Note: the PDK is modified. The flow below ran on ASAP7 with modified .lib files, in which the cells' delays, pin capacitances and power were randomly rescaled. The results are therefore not those of the original ASAP7. The other PDK files (.lef, .gds, wire RC) are unchanged.

**config.mk**
```make
export PLATFORM = asap7
export DESIGN_NAME = gemvtile_result_collector
export DESIGN_NICKNAME = d
export VERILOG_FILES = /design/src/rtl/gemvtile_result_collector_pkg.sv /design/src/rtl/gemvtile_result_collector_deser.sv /design/src/rtl/gemvtile_result_collector.sv
export SDC_FILE = /design/constraint.sdc
export NUM_CORES = 1
export LEC_CHECK = 0
export ABC_CLOCK_PERIOD_IN_PS = 400
export BUFFER_PORTS_ARGS = -buffer_cell BUFx2_ASAP7_75t_R
export CAP_MARGIN = 20
export CELL_PAD_IN_SITES_DETAIL_PLACEMENT = 1
export CELL_PAD_IN_SITES_GLOBAL_PLACEMENT = 1
export CORE_MARGIN = 3
export CORE_UTILIZATION = 30
export CORNER = TC
export DETAILED_ROUTE_END_ITERATION = 16
export PLACE_DENSITY = 0.59
export SKIP_CTS_REPAIR_TIMING = 1
export SLEW_MARGIN = 20
export SYNTH_ARGS = -nofsm -noshare
export SYNTH_HDL_FRONTEND = slang
export SYNTH_SLANG_ARGS = --single-unit
export TC_NLDM_LIB_FILES = /design/modified/asap7sc7p5t_AO_RVT_TT_nldm_211120.lib /design/modified/asap7sc7p5t_INVBUF_RVT_TT_nldm_220122.lib /design/modified/asap7sc7p5t_OA_RVT_TT_nldm_211120.lib /design/modified/asap7sc7p5t_SIMPLE_RVT_TT_nldm_211120.lib /design/modified/asap7sc7p5t_SEQ_RVT_TT_nldm_220123.lib
export TNS_END_PERCENT = 5
```
**constraint.sdc**
```tcl
# times in ps, capacitances in fF
create_clock -name clk -period 400 [get_ports clk]
set_clock_uncertainty 15 [all_clocks]
set_input_delay 60 -clock clk [delete_from_list [all_inputs] [get_ports clk]]
set_output_delay 60 -clock clk [all_outputs]
set_load 1 [all_outputs]
```
**src/rtl/gemvtile_result_collector_pkg.sv**
```systemverilog
// ---------------------------------------------------------------------------
// gemvtile_result_collector_pkg
//
// Shared definitions for the GEMV tile result collector:
//   - PE_OPERAND_WIDTH / DEFAULT_WORD_WIDTH : result word width of the tile
//   - row_id_width()                        : width of the row tag (min 1)
//   - fifo_entry_t                          : {row, data} FIFO entry at the
//                                             default widths, for consumers
//                                             that sit on the output side
// ---------------------------------------------------------------------------
package gemvtile_result_collector_pkg;

    // Result words are as wide as the PE operands that produced them.
    localparam int PE_OPERAND_WIDTH   = 16;
    localparam int DEFAULT_WORD_WIDTH = PE_OPERAND_WIDTH;
    localparam int DEFAULT_ROW_CNT    = 2;

    // A tag must be at least one bit wide even for a single-row tile.
    function automatic int row_id_width(input int rows);
        return (rows <= 2) ? 1 : $clog2(rows);
    endfunction

    localparam int DEFAULT_ROW_ID_WIDTH = row_id_width(DEFAULT_ROW_CNT);

    typedef struct packed {
        logic [DEFAULT_ROW_ID_WIDTH-1:0] row;
        logic [DEFAULT_WORD_WIDTH-1:0]   data;
    } fifo_entry_t;

endpackage

```
**src/rtl/gemvtile_result_collector_deser.sv**
```systemverilog
// ---------------------------------------------------------------------------
// gemvtile_result_collector_deser
//
// One row of the result collector. Assembles LSB-first serial bits into a
// word, parks each finished word in a holding register until the arbiter
// drains it, and flags words that arrive while the holding register is
// still occupied.
//
// Ports:
//   clk, rstn  : clock, asynchronous active-low reset
//   clear      : synchronous flush, same effect as reset
//   bit_in     : serial result bit
//   bit_valid  : qualifies bit_in
//   drain      : arbiter takes hold this edge (pend clears)
//   hold       : last completed word
//   pend       : hold contains a word not yet taken by the arbiter
//   drop       : a completed word is being discarded this edge
// ---------------------------------------------------------------------------
module gemvtile_result_collector_deser
    import gemvtile_result_collector_pkg::*;
#(
    parameter int WORD_WIDTH = DEFAULT_WORD_WIDTH
) (
    input  logic                  clk,
    input  logic                  rstn,
    input  logic                  clear,
    input  logic                  bit_in,
    input  logic                  bit_valid,
    input  logic                  drain,
    output logic [WORD_WIDTH-1:0] hold,
    output logic                  pend,
    output logic                  drop
);

    localparam int BCNT_W = (WORD_WIDTH <= 2) ? 1 : $clog2(WORD_WIDTH);

    logic [WORD_WIDTH-1:0] sreg_reg;
    logic [BCNT_W-1:0]     bcnt_reg;
    logic [WORD_WIDTH-1:0] hold_reg;
    logic                  pend_reg;

    logic [WORD_WIDTH-1:0] word_next;
    logic                  last_bit;
    logic                  accept;

    // Shifting right with the new bit entering at the MSB leaves the first
    // bit of the word in bit 0 once WORD_WIDTH bits have been taken.
    assign word_next = {bit_in, sreg_reg[WORD_WIDTH-1:1]};
    assign last_bit  = bit_valid && (bcnt_reg == BCNT_W'(WORD_WIDTH - 1));

    // A draining holding register frees up on the same edge, so a word that
    // completes right then is still accepted.
    assign accept = last_bit && (!pend_reg || drain);
    assign drop   = last_bit && pend_reg && !drain;

    always_ff @(posedge clk or negedge rstn) begin
        if (!rstn) begin
            sreg_reg <= '0;
            bcnt_reg <= '0;
            hold_reg <= '0;
            pend_reg <= 1'b0;
        end else if (clear) begin
            sreg_reg <= '0;
            bcnt_reg <= '0;
            hold_reg <= '0;
            pend_reg <= 1'b0;
        end else begin
            if (bit_valid) begin
                sreg_reg <= word_next;
                // Explicit wrap keeps non-power-of-two widths correct.
                bcnt_reg <= last_bit ? '0 : bcnt_reg + 1'b1;
            end
            if (accept) begin
                hold_reg <= word_next;
                pend_reg <= 1'b1;
            end else if (drain) begin
                pend_reg <= 1'b0;
            end
        end
    end

    assign hold = hold_reg;
    assign pend = pend_reg;

endmodule

```
**src/rtl/gemvtile_result_collector.sv**
```systemverilog
// ---------------------------------------------------------------------------
// gemvtile_result_collector
//
// Receive side of a GEMV tile's per-row bit-serial result outputs. Each row
// has a deserializer; completed words are arbitrated lowest-row-first into a
// small output FIFO and handed downstream with a valid/ready handshake,
// tagged with the row they came from.
//
// Ports:
//   clk, rstn      : clock, asynchronous active-low reset
//   clear          : synchronous flush of all state
//   serialIn       : one serial result bit per row
//   serialInValid  : per-row qualifier for serialIn
//   outData        : word at the FIFO head
//   outRow         : source row of outData
//   outValid       : FIFO non-empty
//   outReady       : downstream takes the head word when outValid=1
//   overflow       : sticky, a completed word was dropped
// ---------------------------------------------------------------------------
module gemvtile_result_collector
    import gemvtile_result_collector_pkg::*;
#(
    parameter int ROW_CNT      = DEFAULT_ROW_CNT,
    parameter int WORD_WIDTH   = DEFAULT_WORD_WIDTH,
    parameter int FIFO_DEPTH   = 4,
    parameter int ROW_ID_WIDTH = row_id_width(ROW_CNT)
) (
    input  logic                    clk,
    input  logic                    rstn,
    input  logic                    clear,
    input  logic [ROW_CNT-1:0]      serialIn,
    input  logic [ROW_CNT-1:0]      serialInValid,
    output logic [WORD_WIDTH-1:0]   outData,
    output logic [ROW_ID_WIDTH-1:0] outRow,
    output logic                    outValid,
    input  logic                    outReady,
    output logic                    overflow
);

    localparam int PTR_W = $clog2(FIFO_DEPTH);
    localparam int CNT_W = PTR_W + 1;

    // Same layout as fifo_entry_t but following this instance's widths.
    typedef struct packed {
        logic [ROW_ID_WIDTH-1:0] row;
        logic [WORD_WIDTH-1:0]   data;
    } entry_t;

    // ---------------------------------------------------------------------
    // Per-row deserializers
    // ---------------------------------------------------------------------
    logic [WORD_WIDTH-1:0] hold [ROW_CNT];
    logic [ROW_CNT-1:0]    pend;
    logic [ROW_CNT-1:0]    drop;
    logic [ROW_CNT-1:0]    grant;

    generate
        for (genvar gi = 0; gi < ROW_CNT; gi++) begin : g_row
            gemvtile_result_collector_deser #(
                .WORD_WIDTH (WORD_WIDTH)
            ) u_deser (
                .clk       (clk),
                .rstn      (rstn),
                .clear     (clear),
                .bit_in    (serialIn[gi]),
                .bit_valid (serialInValid[gi]),
                .drain     (grant[gi]),
                .hold      (hold[gi]),
                .pend      (pend[gi]),
                .drop      (drop[gi])
            );
        end
    endgenerate

    // ---------------------------------------------------------------------
    // Arbiter: lowest pending row wins, one push per cycle
    // ---------------------------------------------------------------------
    logic                    sel_any;
    logic [ROW_ID_WIDTH-1:0] sel_row;
    logic                    fifo_full;
    logic                    push;
    logic                    pop;
    entry_t                  push_entry;

    logic [CNT_W-1:0] count_reg;
    logic [PTR_W-1:0] wr_ptr_reg;
    logic [PTR_W-1:0] rd_ptr_reg;
    entry_t           mem_reg [FIFO_DEPTH];
    logic             overflow_reg;

    // Scanning downward lets the lowest pending index overwrite the others.
    always_comb begin
        sel_any = 1'b0;
        sel_row = '0;
        for (int i = ROW_CNT - 1; i >= 0; i--) begin
            if (pend[i]) begin
                sel_any = 1'b1;
                sel_row = ROW_ID_WIDTH'(i);
            end
        end
    end

    // Full blocks a push even when a pop happens on the same edge; this keeps
    // the push decision off the outReady path.
    assign fifo_full = (count_reg == CNT_W'(FIFO_DEPTH));
    assign push      = sel_any && !fifo_full;
    assign pop       = outValid && outReady;

    assign push_entry.row  = sel_row;
    assign push_entry.data = hold[sel_row];

    generate
        for (genvar gi = 0; gi < ROW_CNT; gi++) begin : g_grant
            assign grant[gi] = push && (sel_row == ROW_ID_WIDTH'(gi));
        end
    endgenerate

    // ---------------------------------------------------------------------
    // Output FIFO (register storage, cleared so the idle head reads zero)
    // ---------------------------------------------------------------------
    always_ff @(posedge clk or negedge rstn) begin
        if (!rstn) begin
            for (int i = 0; i < FIFO_DEPTH; i++) begin
                mem_reg[i] <= '0;
            end
            wr_ptr_reg <= '0;
            rd_ptr_reg <= '0;
            count_reg  <= '0;
        end else if (clear) begin
            for (int i = 0; i < FIFO_DEPTH; i++) begin
                mem_reg[i] <= '0;
            end
            wr_ptr_reg <= '0;
            rd_ptr_reg <= '0;
            count_reg  <= '0;
        end else begin
            if (push) begin
                mem_reg[wr_ptr_reg] <= push_entry;
                wr_ptr_reg          <= wr_ptr_reg + 1'b1;
            end
            if (pop) begin
                rd_ptr_reg <= rd_ptr_reg + 1'b1;
            end
            case ({push, pop})
                2'b10:   count_reg <= count_reg + 1'b1;
                2'b01:   count_reg <= count_reg - 1'b1;
                default: count_reg <= count_reg;
            endcase
        end
    end

    always_ff @(posedge clk or negedge rstn) begin
        if (!rstn) begin
            overflow_reg <= 1'b0;
        end else if (clear) begin
            overflow_reg <= 1'b0;
        end else if (|drop) begin
            overflow_reg <= 1'b1;
        end
    end

    assign outValid = (count_reg != '0);
    assign outData  = mem_reg[rd_ptr_reg].data;
    assign outRow   = mem_reg[rd_ptr_reg].row;
    assign overflow = overflow_reg;

endmodule

```
**asap7_excerpts/config.mk**
```make
# Some lines of asap7/config.mk
# The design's config.mk overrides what is set with ?=.
export DONT_USE_CELLS          = *x1p*_ASAP7* *xp*_ASAP7*
export DONT_USE_CELLS          += SDF* ICG*
export IO_PLACER_H             ?= M4
export IO_PLACER_V             ?= M5
export PLACE_DENSITY ?= 0.60
export MIN_ROUTING_LAYER       ?= M2
export MIN_CLK_ROUTING_LAYER   ?= M4
export MAX_ROUTING_LAYER       ?= M7
```
**asap7_excerpts/tech.lef**
```lef
# Some lines of asap7/lef/asap7_tech_1x_201209.lef
LAYER M1
  TYPE ROUTING ;
  DIRECTION VERTICAL ;
  PITCH 0.036 ;
  WIDTH 0.018 ;
END M1
LAYER M2
  TYPE ROUTING ;
  DIRECTION HORIZONTAL ;
  WIDTH 0.018 ;
  PITCH 0.045 0.036 ;
END M2
LAYER M3
  TYPE ROUTING ;
  DIRECTION VERTICAL ;
  PITCH 0.036 ;
  WIDTH 0.018 ;
END M3
LAYER M4
  TYPE ROUTING ;
  DIRECTION HORIZONTAL ;
  PITCH 0.048 ;
  WIDTH 0.024 ;
END M4
LAYER M5
  TYPE ROUTING ;
  DIRECTION VERTICAL ;
  PITCH 0.048 ;
  WIDTH 0.024 ;
END M5
LAYER M6
  TYPE ROUTING ;
  DIRECTION HORIZONTAL ;
  PITCH 0.064 ;
  WIDTH 0.032 ;
END M6
LAYER M7
  TYPE ROUTING ;
  DIRECTION VERTICAL ;
  PITCH 0.064 ;
  WIDTH 0.032 ;
  TYPE ROUTING ;
  DIRECTION VERTICAL ;
END M7
# Some lines of asap7/lef/asap7sc7p5t_28_R_1x_220121a.lef
SITE asap7sc7p5t
  CLASS CORE ;
  SIZE 0.054 BY 0.270 ;
END asap7sc7p5t
```
**asap7_excerpts/setRC.tcl**
```tcl
# Some lines of asap7/setRC.tcl
# kohm/um and fF/um, for estimates until the routed wires are extracted.
set_layer_rc -layer M2 -resistance 4.62311E-02 -capacitance 1.84542E-01
set_layer_rc -layer M3 -resistance 3.63251E-02 -capacitance 1.53955E-01
set_layer_rc -layer M4 -resistance 2.03083E-02 -capacitance 1.89434E-01
set_layer_rc -layer M5 -resistance 1.93005E-02 -capacitance 1.71593E-01
set_layer_rc -layer M6 -resistance 1.18619E-02 -capacitance 1.76146E-01
set_layer_rc -layer M7 -resistance 1.25311E-02 -capacitance 1.47030E-01
set_wire_rc -signal -resistance 3.23151E-02 -capacitance 1.73323E-01
set_wire_rc -clock -resistance 5.13971E-02 -capacitance 1.44549E-01
```
**asap7_excerpts/modified/cells.lib**
```liberty
/* Modified .lib (not the original ASAP7 values) */
/* An excerpt, not the whole library; the values are the modified ones that the flow read. It holds,
   for a selection of cell families, the type with the most instances after synthesis of the first
   run. It also covers part of the worst setup path after synthesis of the first run. Delay tables
   are given for some arcs of that path, cut to the rows and columns near its slews and loads. Of an
   arc's conditions, only those that set its delay on the path are kept. The other tables are
   samples, cut to their first index points. All files have the units and conditions of the first.
   Everything else is left out. */
/* /design/modified/asap7sc7p5t_AO_RVT_TT_nldm_211120.lib (modified) */
library (asap7sc7p5t_AO_RVT_TT_nldm_211120) {
  delay_model : table_lookup;
  capacitive_load_unit (1,ff);
  leakage_power_unit : "1pW";
  time_unit : "1ps";
  voltage_unit : "1V";
  nom_voltage : 0.7;
  lu_table_template (delay_template_7x7_x1) {
    variable_1 : input_net_transition;
    variable_2 : total_output_net_capacitance;
  }
  cell (AO21x1_ASAP7_75t_R) {
    area : 0.08748;
    leakage_power () {
      value : 118.906;
    }
    pin (Y) {
      direction : output;
      function : "(A1 * A2) + (B)";
      max_capacitance : 46.08;
    }
    pin (A1) {
      direction : input;
      capacitance : 0.711712;
      rise_capacitance : 0.711712;
      fall_capacitance : 0.700773;
    }
    pin (A2) {
      direction : input;
      capacitance : 0.729626;
      rise_capacitance : 0.729626;
      fall_capacitance : 0.729101;
    }
    pin (B) {
      direction : input;
      capacitance : 0.730543;
      rise_capacitance : 0.722573;
      fall_capacitance : 0.730543;
    }
  }
  cell (AO221x1_ASAP7_75t_R) {
    area : 0.1458;
    pin (Y) {
      direction : output;
      function : "(A1 * A2) + (B1 * B2) + (C)";
      max_capacitance : 46.08;
      timing () {
        related_pin : "B1";
        timing_sense : positive_unate;
        timing_type : combinational;
        when : "(A1 * !A2 * B2 * !C)";
        cell_fall (delay_template_7x7_x1) {
          index_1 ("20, 40");
          index_2 ("0.72, 1.44");
          values ( \
            "31.7275, 35.4123", \
            "37.692, 41.4341" \
          );
        }
      }
    }
    pin (A1) {
      direction : input;
      capacitance : 0.604045;
      rise_capacitance : 0.595099;
      fall_capacitance : 0.604045;
    }
    pin (A2) {
      direction : input;
      capacitance : 0.560136;
      rise_capacitance : 0.557302;
      fall_capacitance : 0.560136;
    }
    pin (B1) {
      direction : input;
      capacitance : 0.66283;
      rise_capacitance : 0.662586;
      fall_capacitance : 0.66283;
    }
    pin (B2) {
      direction : input;
      capacitance : 0.620741;
      rise_capacitance : 0.620741;
      fall_capacitance : 0.613638;
    }
    pin (C) {
      direction : input;
      capacitance : 0.616522;
      rise_capacitance : 0.608323;
      fall_capacitance : 0.616522;
    }
  }
}
/* /design/modified/asap7sc7p5t_INVBUF_RVT_TT_nldm_220122.lib (modified) */
library (asap7sc7p5t_INVBUF_RVT_TT_nldm_211120) {
  lu_table_template (delay_template_7x7_x1) {
    variable_1 : input_net_transition;
    variable_2 : total_output_net_capacitance;
  }
  cell (BUFx2_ASAP7_75t_R) {
    area : 0.0729;
    leakage_power () {
      value : 140.519;
    }
    pin (Y) {
      direction : output;
      function : "A";
      max_capacitance : 92.16;
    }
    pin (A) {
      direction : input;
      capacitance : 0.705248;
      rise_capacitance : 0.705248;
      fall_capacitance : 0.705184;
    }
  }
  cell (BUFx3_ASAP7_75t_R) {
    area : 0.08748;
    pin (Y) {
      direction : output;
      function : "A";
      max_capacitance : 92.16;
      timing () {
        related_pin : "A";
        timing_sense : positive_unate;
        timing_type : combinational;
        cell_fall (delay_template_7x7_x1) {
          index_1 ("20, 40");
          index_2 ("5.76, 11.52");
          values ( \
            "30.7701, 37.9237", \
            "37.8597, 45.2268" \
          );
        }
      }
    }
    pin (A) {
      direction : input;
      capacitance : 0.831059;
      rise_capacitance : 0.831059;
      fall_capacitance : 0.831027;
    }
  }
  cell (INVx1_ASAP7_75t_R) {
    area : 0.04374;
    leakage_power () {
      value : 62.9253;
    }
    pin (Y) {
      direction : output;
      function : "!A";
      max_capacitance : 46.08;
      timing () {
        related_pin : "A";
        timing_sense : negative_unate;
        timing_type : combinational;
        cell_rise (delay_template_7x7_x1) {
          index_1 ("5, 10");
          index_2 ("0.72, 1.44, 2.88");
          values ( \
            "5.94015, 8.46348, 13.3949", \
            "7.48145, 9.98967, 14.8891" \
          );
        }
      }
    }
    pin (A) {
      direction : input;
      capacitance : 0.694319;
      rise_capacitance : 0.694319;
      fall_capacitance : 0.694005;
    }
  }
}
/* /design/modified/asap7sc7p5t_OA_RVT_TT_nldm_211120.lib (modified) */
library (asap7sc7p5t_OA_RVT_TT_nldm_211120) {
  lu_table_template (delay_template_7x7_x1) {
    variable_1 : input_net_transition;
    variable_2 : total_output_net_capacitance;
  }
  power_lut_template (power_template_7x7_x1) {
    variable_1 : input_transition_time;
    variable_2 : total_output_net_capacitance;
  }
  cell (OA211x2_ASAP7_75t_R) {
    area : 0.11664;
    leakage_power () {
      value : 250.345;
    }
    pin (Y) {
      direction : output;
      function : "(A1 * B * C) + (A2 * B * C)";
      max_capacitance : 92.16;
      timing () {
        related_pin : "B";
        timing_sense : positive_unate;
        timing_type : combinational;
        when : "(A1 * !A2 * C)";
        cell_rise (delay_template_7x7_x1) {
          index_1 ("5, 10, 20");
          index_2 ("1.44, 2.88");
          values ( \
            "20.9678, 24.2019", \
            "21.9645, 25.1952", \
            "23.8301, 27.0593" \
          );
        }
      }
      internal_power () {
        related_pin : "C";
        when : "(!A1 * A2 * B)";
        rise_power (power_template_7x7_x1) {
          index_1 ("5, 10, 20");
          index_2 ("1.44, 2.88");
          values ( \
            "0.164206, 0.1696", \
            "0.162486, 0.168001", \
            "0.161261, 0.166353" \
          );
        }
      }
    }
    pin (A1) {
      direction : input;
      capacitance : 0.575949;
      rise_capacitance : 0.570085;
      fall_capacitance : 0.575949;
    }
    pin (A2) {
      direction : input;
      capacitance : 0.609951;
      rise_capacitance : 0.609648;
      fall_capacitance : 0.609951;
    }
    pin (B) {
      direction : input;
      capacitance : 0.464698;
      rise_capacitance : 0.464698;
      fall_capacitance : 0.457308;
    }
    pin (C) {
      direction : input;
      capacitance : 0.477256;
      rise_capacitance : 0.477256;
      fall_capacitance : 0.46711;
    }
  }
}
/* /design/modified/asap7sc7p5t_SIMPLE_RVT_TT_nldm_211120.lib (modified) */
library (asap7sc7p5t_SIMPLE_RVT_TT_nldm_211120) {
  lu_table_template (delay_template_7x7_x1) {
    variable_1 : input_net_transition;
    variable_2 : total_output_net_capacitance;
  }
  power_lut_template (power_template_7x7_x1) {
    variable_1 : input_transition_time;
    variable_2 : total_output_net_capacitance;
  }
  cell (AND2x2_ASAP7_75t_R) {
    area : 0.08748;
    pin (Y) {
      direction : output;
      function : "(A * B)";
      max_capacitance : 92.16;
      timing () {
        related_pin : "A";
        timing_sense : positive_unate;
        timing_type : combinational;
        cell_fall (delay_template_7x7_x1) {
          index_1 ("40, 80");
          index_2 ("1.44, 2.88, 5.76, 11.52");
          values ( \
            "43.9225, 48.3085, 55.6091, 68.9874", \
            "57.5532, 62.2628, 69.9222, 83.4746" \
          );
        }
      }
    }
    pin (A) {
      direction : input;
      capacitance : 0.589658;
      rise_capacitance : 0.589658;
      fall_capacitance : 0.573526;
    }
    pin (B) {
      direction : input;
      capacitance : 0.642113;
      rise_capacitance : 0.64175;
      fall_capacitance : 0.642113;
    }
  }
  cell (AND3x1_ASAP7_75t_R) {
    area : 0.08748;
    leakage_power () {
      value : 106.806;
    }
    pin (Y) {
      direction : output;
      function : "(A * B * C)";
      max_capacitance : 46.08;
    }
    pin (A) {
      direction : input;
      capacitance : 0.719501;
      rise_capacitance : 0.718704;
      fall_capacitance : 0.719501;
    }
    pin (B) {
      direction : input;
      capacitance : 0.674678;
      rise_capacitance : 0.674678;
      fall_capacitance : 0.660143;
    }
    pin (C) {
      direction : input;
      capacitance : 0.673794;
      rise_capacitance : 0.673794;
      fall_capacitance : 0.657918;
    }
  }
  cell (NAND2x1_ASAP7_75t_R) {
    area : 0.08748;
    leakage_power () {
      value : 99.4467;
    }
    pin (Y) {
      direction : output;
      function : "(!A) + (!B)";
      max_capacitance : 46.08;
      timing () {
        related_pin : "B";
        timing_sense : negative_unate;
        timing_type : combinational;
        cell_rise (delay_template_7x7_x1) {
          index_1 ("10, 20, 40");
          index_2 ("0.72, 1.44");
          values ( \
            "10.5685, 13.6953", \
            "13.8407, 17.4511", \
            "18.4869, 23.4128" \
          );
        }
      }
      internal_power () {
        related_pin : "B";
        rise_power (power_template_7x7_x1) {
          index_1 ("5, 10");
          index_2 ("0.72, 1.44");
          values ( \
            "0.108581, 0.1129", \
            "0.10431, 0.107694" \
          );
        }
      }
    }
    pin (A) {
      direction : input;
      capacitance : 0.901067;
      rise_capacitance : 0.901067;
      fall_capacitance : 0.868114;
    }
    pin (B) {
      direction : input;
      capacitance : 0.901201;
      rise_capacitance : 0.899847;
      fall_capacitance : 0.901201;
    }
  }
  cell (NOR2x1_ASAP7_75t_R) {
    area : 0.08748;
    leakage_power () {
      value : 76.3184;
    }
    pin (Y) {
      direction : output;
      function : "(!A * !B)";
      max_capacitance : 46.08;
      timing () {
        related_pin : "A";
        timing_sense : negative_unate;
        timing_type : combinational;
        cell_rise (delay_template_7x7_x1) {
          index_1 ("5, 10");
          index_2 ("0.72, 1.44");
          values ( \
            "12.8197, 16.695", \
            "14.8966, 18.8025" \
          );
        }
      }
    }
    pin (A) {
      direction : input;
      capacitance : 0.901224;
      rise_capacitance : 0.867369;
      fall_capacitance : 0.901224;
    }
    pin (B) {
      direction : input;
      capacitance : 0.915462;
      rise_capacitance : 0.915462;
      fall_capacitance : 0.913239;
    }
  }
  cell (OR3x1_ASAP7_75t_R) {
    area : 0.08748;
    leakage_power () {
      value : 94.835;
    }
    pin (Y) {
      direction : output;
      function : "(A) + (B) + (C)";
      max_capacitance : 46.08;
      timing () {
        related_pin : "A";
        timing_sense : positive_unate;
        timing_type : combinational;
        cell_rise (delay_template_7x7_x1) {
          index_1 ("5, 10, 20");
          index_2 ("0.72, 1.44, 2.88");
          values ( \
            "11.5751, 14.2375, 19.2972", \
            "13.0329, 15.6904, 20.758", \
            "15.5342, 18.1981, 23.2713" \
          );
        }
      }
    }
    pin (A) {
      direction : input;
      capacitance : 0.556018;
      rise_capacitance : 0.556018;
      fall_capacitance : 0.554047;
    }
    pin (B) {
      direction : input;
      capacitance : 0.519878;
      rise_capacitance : 0.509238;
      fall_capacitance : 0.519878;
    }
    pin (C) {
      direction : input;
      capacitance : 0.520147;
      rise_capacitance : 0.508515;
      fall_capacitance : 0.520147;
    }
  }
  cell (TIEHIx1_ASAP7_75t_R) {
    area : 0.04374;
    leakage_power () {
      value : 1.0522;
    }
    pin (H) {
      direction : output;
      function : "1";
    }
  }
  cell (XNOR2x2_ASAP7_75t_R) {
    area : 0.16038;
    leakage_power () {
      value : 354.805;
    }
    pin (Y) {
      direction : output;
      function : "(A * B) + (!A * !B)";
      max_capacitance : 92.16;
      timing () {
        related_pin : "A";
        timing_sense : positive_unate;
        timing_type : combinational;
        when : "B";
        cell_rise (delay_template_7x7_x1) {
          index_1 ("5, 10, 20");
          index_2 ("1.44, 2.88");
          values ( \
            "24.1316, 28.2042", \
            "25.404, 29.476", \
            "27.8814, 31.9399" \
          );
        }
      }
    }
    pin (A) {
      direction : input;
      capacitance : 1.0991;
      rise_capacitance : 1.09428;
      fall_capacitance : 1.0991;
    }
    pin (B) {
      direction : input;
      capacitance : 1.06259;
      rise_capacitance : 1.06259;
      fall_capacitance : 0.94442;
    }
  }
}
/* /design/modified/asap7sc7p5t_SEQ_RVT_TT_nldm_220123.lib (modified) */
library (asap7sc7p5t_SEQ_RVT_TT_nldm_220123) {
  lu_table_template (delay_template_7x7) {
    variable_1 : input_net_transition;
    variable_2 : total_output_net_capacitance;
  }
  power_lut_template (passive_power_template_7x1) {
    variable_1 : input_transition_time;
  }
  cell (DFFASRHQNx1_ASAP7_75t_R) {
    area : 0.37908;
    leakage_power () {
      value : 429.947;
    }
    pin (QN) {
      direction : output;
      function : "IQN";
      max_capacitance : 46.08;
      timing () {
        related_pin : "CLK";
        timing_sense : non_unate;
        timing_type : rising_edge;
        cell_fall (delay_template_7x7) {
          index_1 ("5, 10, 20");
          index_2 ("1.44, 2.88, 5.76, 11.52");
          values ( \
            "68.0156, 78.6428, 94.355, 119.644", \
            "70.0337, 80.6661, 96.3782, 121.673", \
            "73.9638, 84.5983, 100.313, 125.61" \
          );
        }
      }
    }
    pin (CLK) {
      direction : input;
      capacitance : 0.546221;
      rise_capacitance : 0.546221;
      fall_capacitance : 0.544093;
      internal_power () {
        when : "(!D * !RESETN * !SETN * !QN)";
        rise_power (passive_power_template_7x1) {
          index_1 ("5, 10, 20");
          values ( \
            "0.144188, 0.142618, 0.139983" \
          );
        }
      }
    }
    pin (D) {
      direction : input;
      capacitance : 0.662781;
      rise_capacitance : 0.662781;
      fall_capacitance : 0.659331;
    }
    pin (RESETN) {
      direction : input;
      capacitance : 0.872952;
      rise_capacitance : 0.872952;
      fall_capacitance : 0.870042;
    }
    pin (SETN) {
      direction : input;
      capacitance : 1.27375;
      rise_capacitance : 1.27114;
      fall_capacitance : 1.27375;
    }
    ff (IQN,IQNN) {
      clear : "!SETN";
      clocked_on : "CLK";
      next_state : "!D";
      preset : "!RESETN";
    }
  }
}
```
(results with the modified .lib)
# The excerpt's cells in the synthesized netlist of the first run
# synth_cell_usage
cell_type	count	area_um2
DFFASRHQNx1	148	56.104
OA211x2	141	16.446
NAND2x1	106	9.273
INVx1	95	4.155
AO21x1	62	5.424
BUFx2	51	3.718
AND3x1	32	2.799
BUFx3	8	0.700
AND2x2	7	0.612
OR3x1	6	0.525
XNOR2x2	5	0.802
NOR2x1	5	0.437
AO221x1	3	0.437
TIEHIx1	1	0.044
other types (14)	87	11.620
all cells	757	113.097

# Slew, load and delay along the worst setup path after synthesis of the first run
# No wires, ideal clock.
# synth_launch
kind	reg2reg
launch_clk_at_ps	0.0
# synth_arcs
cell_type	arc	edges	input_transition_ps	fanout	load_cap_fF	cell_delay_ps
DFFASRHQNx1	CLK -> QN	rise -> fall	0.0	7	5.68	91.9
AND2x2	A -> Y	fall -> fall	65.5	4	3.42	58.6
AO221x1	B1 -> Y	fall -> fall	24.7	1	0.71	33.1
BUFx2	A -> Y	fall -> fall	13.0	7	5.97	32.9
BUFx3	A -> Y	fall -> fall	26.8	10	9.01	37.3
NAND2x1	B -> Y	fall -> rise	27.3	1	0.46	14.1
OA211x2	B -> Y	rise -> rise	18.5	1	0.66	21.8
# synth_path_end
arrival_time_ps	289.6
t_required_ps	363.0
setup_slack_ps	73.4

(results with the modified .lib)
==> flow_summary.toml, run 1 <==
[setup_path]
cp.required_ps = 325
rrSetupSlack_ps = 21
end_kind = "output pin"
r2r-start = "count_reg[0]"
critPathLaunchType = "flip-flop"
worstSetupPathType = "reg2out"
cp_data_arrival_time_ps = 338
worstPathMaxFanout = 17
rr_endpoint = "g_row[0].u_deser.hold[9]"
rr_worst_depth = 4

[drt]
ant_nets = 0
dr_wl_m4_um = 141
first_pass_iters = 4
wl_per_cell_um = 2.42
routed-wl-m3_um = 1300
drt_iter0_drc = 251
wl_m2_um = 1150
top_layer = "M5"
drt-total-wl_um = 2620
vias = 7638
drc_errors = 0
via_per_inst = 7.05

[global_route]
grt_pass1_vias = 6761
grt_first_pass_wirelength_um = 3880
grt_usage = 0.0470
overflow = 0
grt_max_degree = 71

[sta]
finalHoldViolations = 0
worst_slack_ps = -13.3
worstMarginPinSlew_ps = 235
fmax_mhz = 2420
slew_viol_final = 0
tns_ps = -186
final.period_utilization = 1.03
setup_violations = 17
period_needed_ps = 413
rsz0062_at_grt = "yes"
fin_hold_ws_ps = 2.40
max_slew_margin = 0.265

[logic_synthesis]
synth_most_common_cell = "DFFASRHQNx1"
synth_commonest_cells = "148 x DFFASRHQNx1, 141 x OA211x2, 106 x NAND2x1, 95 x INVx1, 62 x AO21x1"
ys_seq_elements = 148
syn_inst = 757
synth_largest_area_cell = "DFFASRHQNx1"
synthArstFlopShare = 1.00
synth_area_leaders = "DFFASRHQNx1 50%, OA211x2 15%, NAND2x1 8.2%"
avgSynthCellArea_um2 = 0.149
syn-cell-area_um2 = 113
synth_flop_cell = "DFFASRHQNx1"
synth.top_cell.area_share = 0.496
yosysUniqueCellTypes = 28
ys_seq_area_frac = 0.496
yosysWarnings = 1

[cts]
cts-root-buf = "BUFx4"
cts_buffers = 17
h-tree-depth = 4
cts_tree = "done"
clkSlewWorstSetupHoldPaths_ps = 20
clk_latency_ps = 106
cts_sinks = 148
clk_path_buf_depth = 2

[die]
fp.dieH_um = 25.4
start_util = 0.304
dieArea_um2 = 646
core_um2 = 372
io_pins = 27
rows = 71
die_w_um = 25.4

[power_and_ir_drop]
ir_worst_vdd_mv = 2.60
power.leakage_uw = 0.131
power_density_mw_per_mm2 = 4160

[cells_and_area]
fillerInstances = 2101
regArea_um2 = 56.1
area_delta_synth_final_pct = 15.2
stdcell_count = 1083
drive_above_1_share = 0.302
final_area_um2 = 130
insertedDiodeCount = 0
fin_nets = 936
largest_reg_flops = 68
multiInputGateArea_um2 = 47.8

[place]
hpwl_um = 1670
place_ws_ps = 34.8
place_inst = 1031
place_area_um2 = 123
portBuffers = 26
gp_congestion = 0.530

[run_status]
failed_checks = "setup timing"
status = "complete, but fails checks"

[min_path]
min_path_type = "in2async"

[flow_run]
max_cap_viol_count = 0
## area by class of cell
type                            count  share of cell area
Sequential cell                   148               0.431
Tie cell                          148              0.0497
Clock buffer                       22              0.0332
Multi-Input combinational cell    449               0.367
Timing Repair Buffer               69              0.0508
Clock inverter                     10             0.00504
Tap cell                          142              0.0318
Inverter                           95              0.0320
## worst max-delay path by stage
stage | from | to | slack, ps | depth (start not counted)
after floorplan | count_reg[0] | mem_reg[58] | 73 | 6
after global placement | count_reg[0] | g_row[0].u_deser.hold[15] | 39 | 4
after detailed placement | count_reg[0] | g_row[0].u_deser.hold[10] | 35 | 4
after CTS | rd_ptr_reg[0] | outData[1] | -35 | 5
after global routing | rd_ptr_reg[0] | outData[14] | -26 | 6
final | rd_ptr_reg[0] | outData[10] | -13 | 5
## power by group
part	internal, uW	total (uW)	switching (uW)
registers	138	144	5.76
logic	11.6	54.8	43.1
clock network	143	343	200
## metrics by stage
step	utilization	power, uW
finish	0.351	541
global route	0.351	566
CTS	0.344	545
detailed placement	0.331	200
global placement	0.331	200
floorplan	-	184
## metal layers
layer | up-vias | global-route usage
M7 | - | 0
M6 | 0 | 0
M5 | 0 | 0.00879
M4 | 29 | 0.0126
M3 | 242 | 0.0931
M2 | 4547 | 0.113
M1 | 2820 | -
## critical path, cell delays in order, from the launching register on
cell         delay [ps]
DFFASRHQNx1          77
BUFx6f               36
BUFx4f               41
OA21x2               28
AO21x1               21
BUFx2                23
## kinds of logic (layout without fill, tap and decap cells)
| kind of cell | Yosys count | in the layout | share of synthesized area |
|---|---|---|---|
| buffers and inverters | 159 | 196 | 0.0822 |
| DFF | 148 | 148 | 0.496 |
| and+or+nand+nor | 167 | 167 | 0.134 |
| AOI/OAI and AO/OA | 277 | 277 | 0.280 |
| xor gates and xnor gates | 5 | 5 | 0.00709 |
| other | 1 | 148 | 0.000387 |
## cells in the final DEF (no fill, tap or decap), drive strengths merged, types with 2 or more instances in the layout
cell type and count:
OA21 23, NOR2 5, OR3 6, BUF 91
XNOR2 5, AND3 32, AO221 3, OR2 3
NAND2 108, AND4 2, TIEHI 148, AND5 2
AO21 63, OAI21 3, OA211 141, AOI211 23
AOI21 19, INV 105, DFFASRHQN 148, AND2 7
Power figures use the tool's default switching activity.
==> run 2, diff against run 1 <==
ABC_AREA = 1   (was not set)
PLACE_DENSITY = 0.58   (was 0.59)
(results with the modified .lib)
==> flow_summary.toml, run 2 <==
[die]
rows = 69
dieArea_um2 = 628
start_util = 0.308
core_um2 = 354
die_w_um = 25.1
io_pins = 27
fp.dieH_um = 25.1

[logic_synthesis]
ys_seq_area_frac = 0.515
avgSynthCellArea_um2 = 0.162
syn_inst = 674
synth_largest_area_cell = "DFFASRHQNx1"
synthArstFlopShare = 1.00
synth_most_common_cell = "DFFASRHQNx1"
syn-cell-area_um2 = 109
synth_flop_cell = "DFFASRHQNx1"
synth_commonest_cells = "148 x DFFASRHQNx1, 89 x AO21x1, 68 x OAI22x1, 66 x NAND2x1, 51 x OAI21x1"
synth_area_leaders = "DFFASRHQNx1 51%, OAI22x1 9.1%, AO21x1 7.1%"
synth.top_cell.area_share = 0.515
yosysUniqueCellTypes = 25
ys_seq_elements = 148
yosysWarnings = 1

[cells_and_area]
fin_nets = 863
stdcell_count = 1006
final_cell_mix = "148 x DFFASRHQNx1, 148 x TIEHIx1, 89 x AO21x1"
area_delta_synth_final_pct = 16.3
drive_above_1_share = 0.177
finish.utilization = 0.358
fillerInstances = 1924
largest_reg_flops = 68
insertedDiodeCount = 0

[place]
hpwl_um = 1550
gp_congestion = 0.518
place_inst = 960
portBuffers = 26

[sta]
rsz0062_at_grt = "yes"
fmax_mhz = 2410
fin_hold_ws_ps = 3.98
period_needed_ps = 414
tns_ps = -174
slew_viol_final = 0
worst_slack_ps = -14.2
worstMarginPinSlew_ps = 231
max_slew_margin = 0.279
final.period_utilization = 1.04
setup_violations = 17
finalHoldViolations = 0

[setup_path]
rrSetupSlack_ps = 46
cpPeakStageDelay_ps = 77
crit_path_top_delay_cell = "DFFASRHQNx1"
cp-startpoint = "rd_ptr_reg[0]"
crit_buf_inv = 2
path_common_cell = "AO21x1"
worstPathMaxFanout = 35
crit_end = "outData[9]"
crit_chain = "BUFx8 > AO21x1 > AO21x1 > NAND2x1 > BUFx2"
worstSetupPathDepth = 5
rr_endpoint = "mem_reg[9]"
end_kind = "output pin"
r2r-start = "count_reg[0]"
rr_worst_depth = 6
cp_data_arrival_time_ps = 339
cp.required_ps = 325
critical-path-top-delay-family = "flip-flops"
critPathLaunchType = "flip-flop"
worstSetupPathType = "reg2out"

[power_and_ir_drop]
power.leakage_uw = 0.107
ir_worst_vdd_mv = 2.29
power_density_mw_per_mm2 = 5300
power.total_uw = 672

[cts]
clkSlewWorstSetupHoldPaths_ps = 20
cts_tree = "done"
cts-root-buf = "BUFx4"
cts_buffers = 17
cts_sinks = 148
clk_path_buf_depth = 2
h-tree-depth = 4
clk_latency_ps = 109

[run_status]
status = "complete, but fails checks"
failed_checks = "setup timing"

[global_route]
grt_usage = 0.0451
overflow = 0
grt_first_pass_wirelength_um = 3580
grt_max_degree = 49
grt_pass1_vias = 6233

[drt]
drt_iter0_drc = 118
drt-total-wl_um = 2330
via_per_inst = 6.82
vias = 6861
ant_nets = 0
drc_errors = 0
first_pass_iters = 4
wl_per_cell_um = 2.32

[flow_run]
max_cap_viol_count = 0

[min_path]
min_path_type = "in2async"
[run 2: cell families (layout without fill, tap and decap cells)]
kind of cell,Yosys count,count (layout),synth area share
buf+inv,100,147,0.0610
flops,148,148,0.515
simple gates,169,169,0.161
other cells,1,148,0.000401
compound gates,255,255,0.261
xor+xnor,1,1,0.00147
[run 2: final cells by class]
cell class,instances,area (um^2),share of cell area
Sequential cell,148,56.1,0.443
Multi-Input combinational cell,425,46.2,0.364
Tie cell,148,6.47,0.0511
Timing Repair Buffer,63,5.72,0.0451
Tap cell,138,4.02,0.0318
Clock buffer,18,3.57,0.0282
Inverter,52,2.36,0.0186
Clock inverter,14,2.29,0.0181
[run 2: worst min path at each step]
stage | start | to | slack (ps) | cells past startpoint
floorplan | rstn | count_reg[0] | 20 | 0
global placement | g_row[1].u_deser.hold[2] | g_row[1].u_deser.hold[2] | 48 | 1
detailed placement | g_row[1].u_deser.hold[0] | g_row[1].u_deser.hold[0] | 49 | 1
CTS | rstn | mem_reg[37] | -54 | 1
global route | rstn | g_row[0].u_deser.sreg_reg[1] | 3 | 4
finish | rstn | mem_reg[34] | 4 | 4
[run 2: report_power, final]
part / leakage, uW / switching, uW / internal, uW
registers: 0.0311 / 6.63 / 134
clock network: 0.00772 / 231 / 127
logic: 0.0686 / 124 / 50.1
total: 0.107 / 361 / 310
[run 2: metal layers]
| layer | share of wire | global-route usage | up-vias | wire [um] |
|---|---|---|---|---|
| M1 | - | - | 2533 | - |
| M2 | 0.45 | 0.107 | 4105 | 1040 |
| M3 | 0.49 | 0.0884 | 192 | 1140 |
| M4 | 0.049 | 0.0124 | 31 | 114 |
| M5 | 0.017 | 0.0114 | 0 | 39 |
| M6 | 0 | 0 | 0 | 0 |
| M7 | 0 | 0 | - | 0 |
[run 2: tightest hold or removal path, stage by stage]
cell and delay, ps:
BUFx2 15, BUFx2 18, BUFx5 27, BUFx8 41
[run 2: stage by stage]
stage,setup slack (ps),area [um^2]
floorplan,75.7,115
global placement,59.6,119
detailed placement,54.2,119
CTS,-41.7,125
global route,-30.3,127
finish,-14.2,127
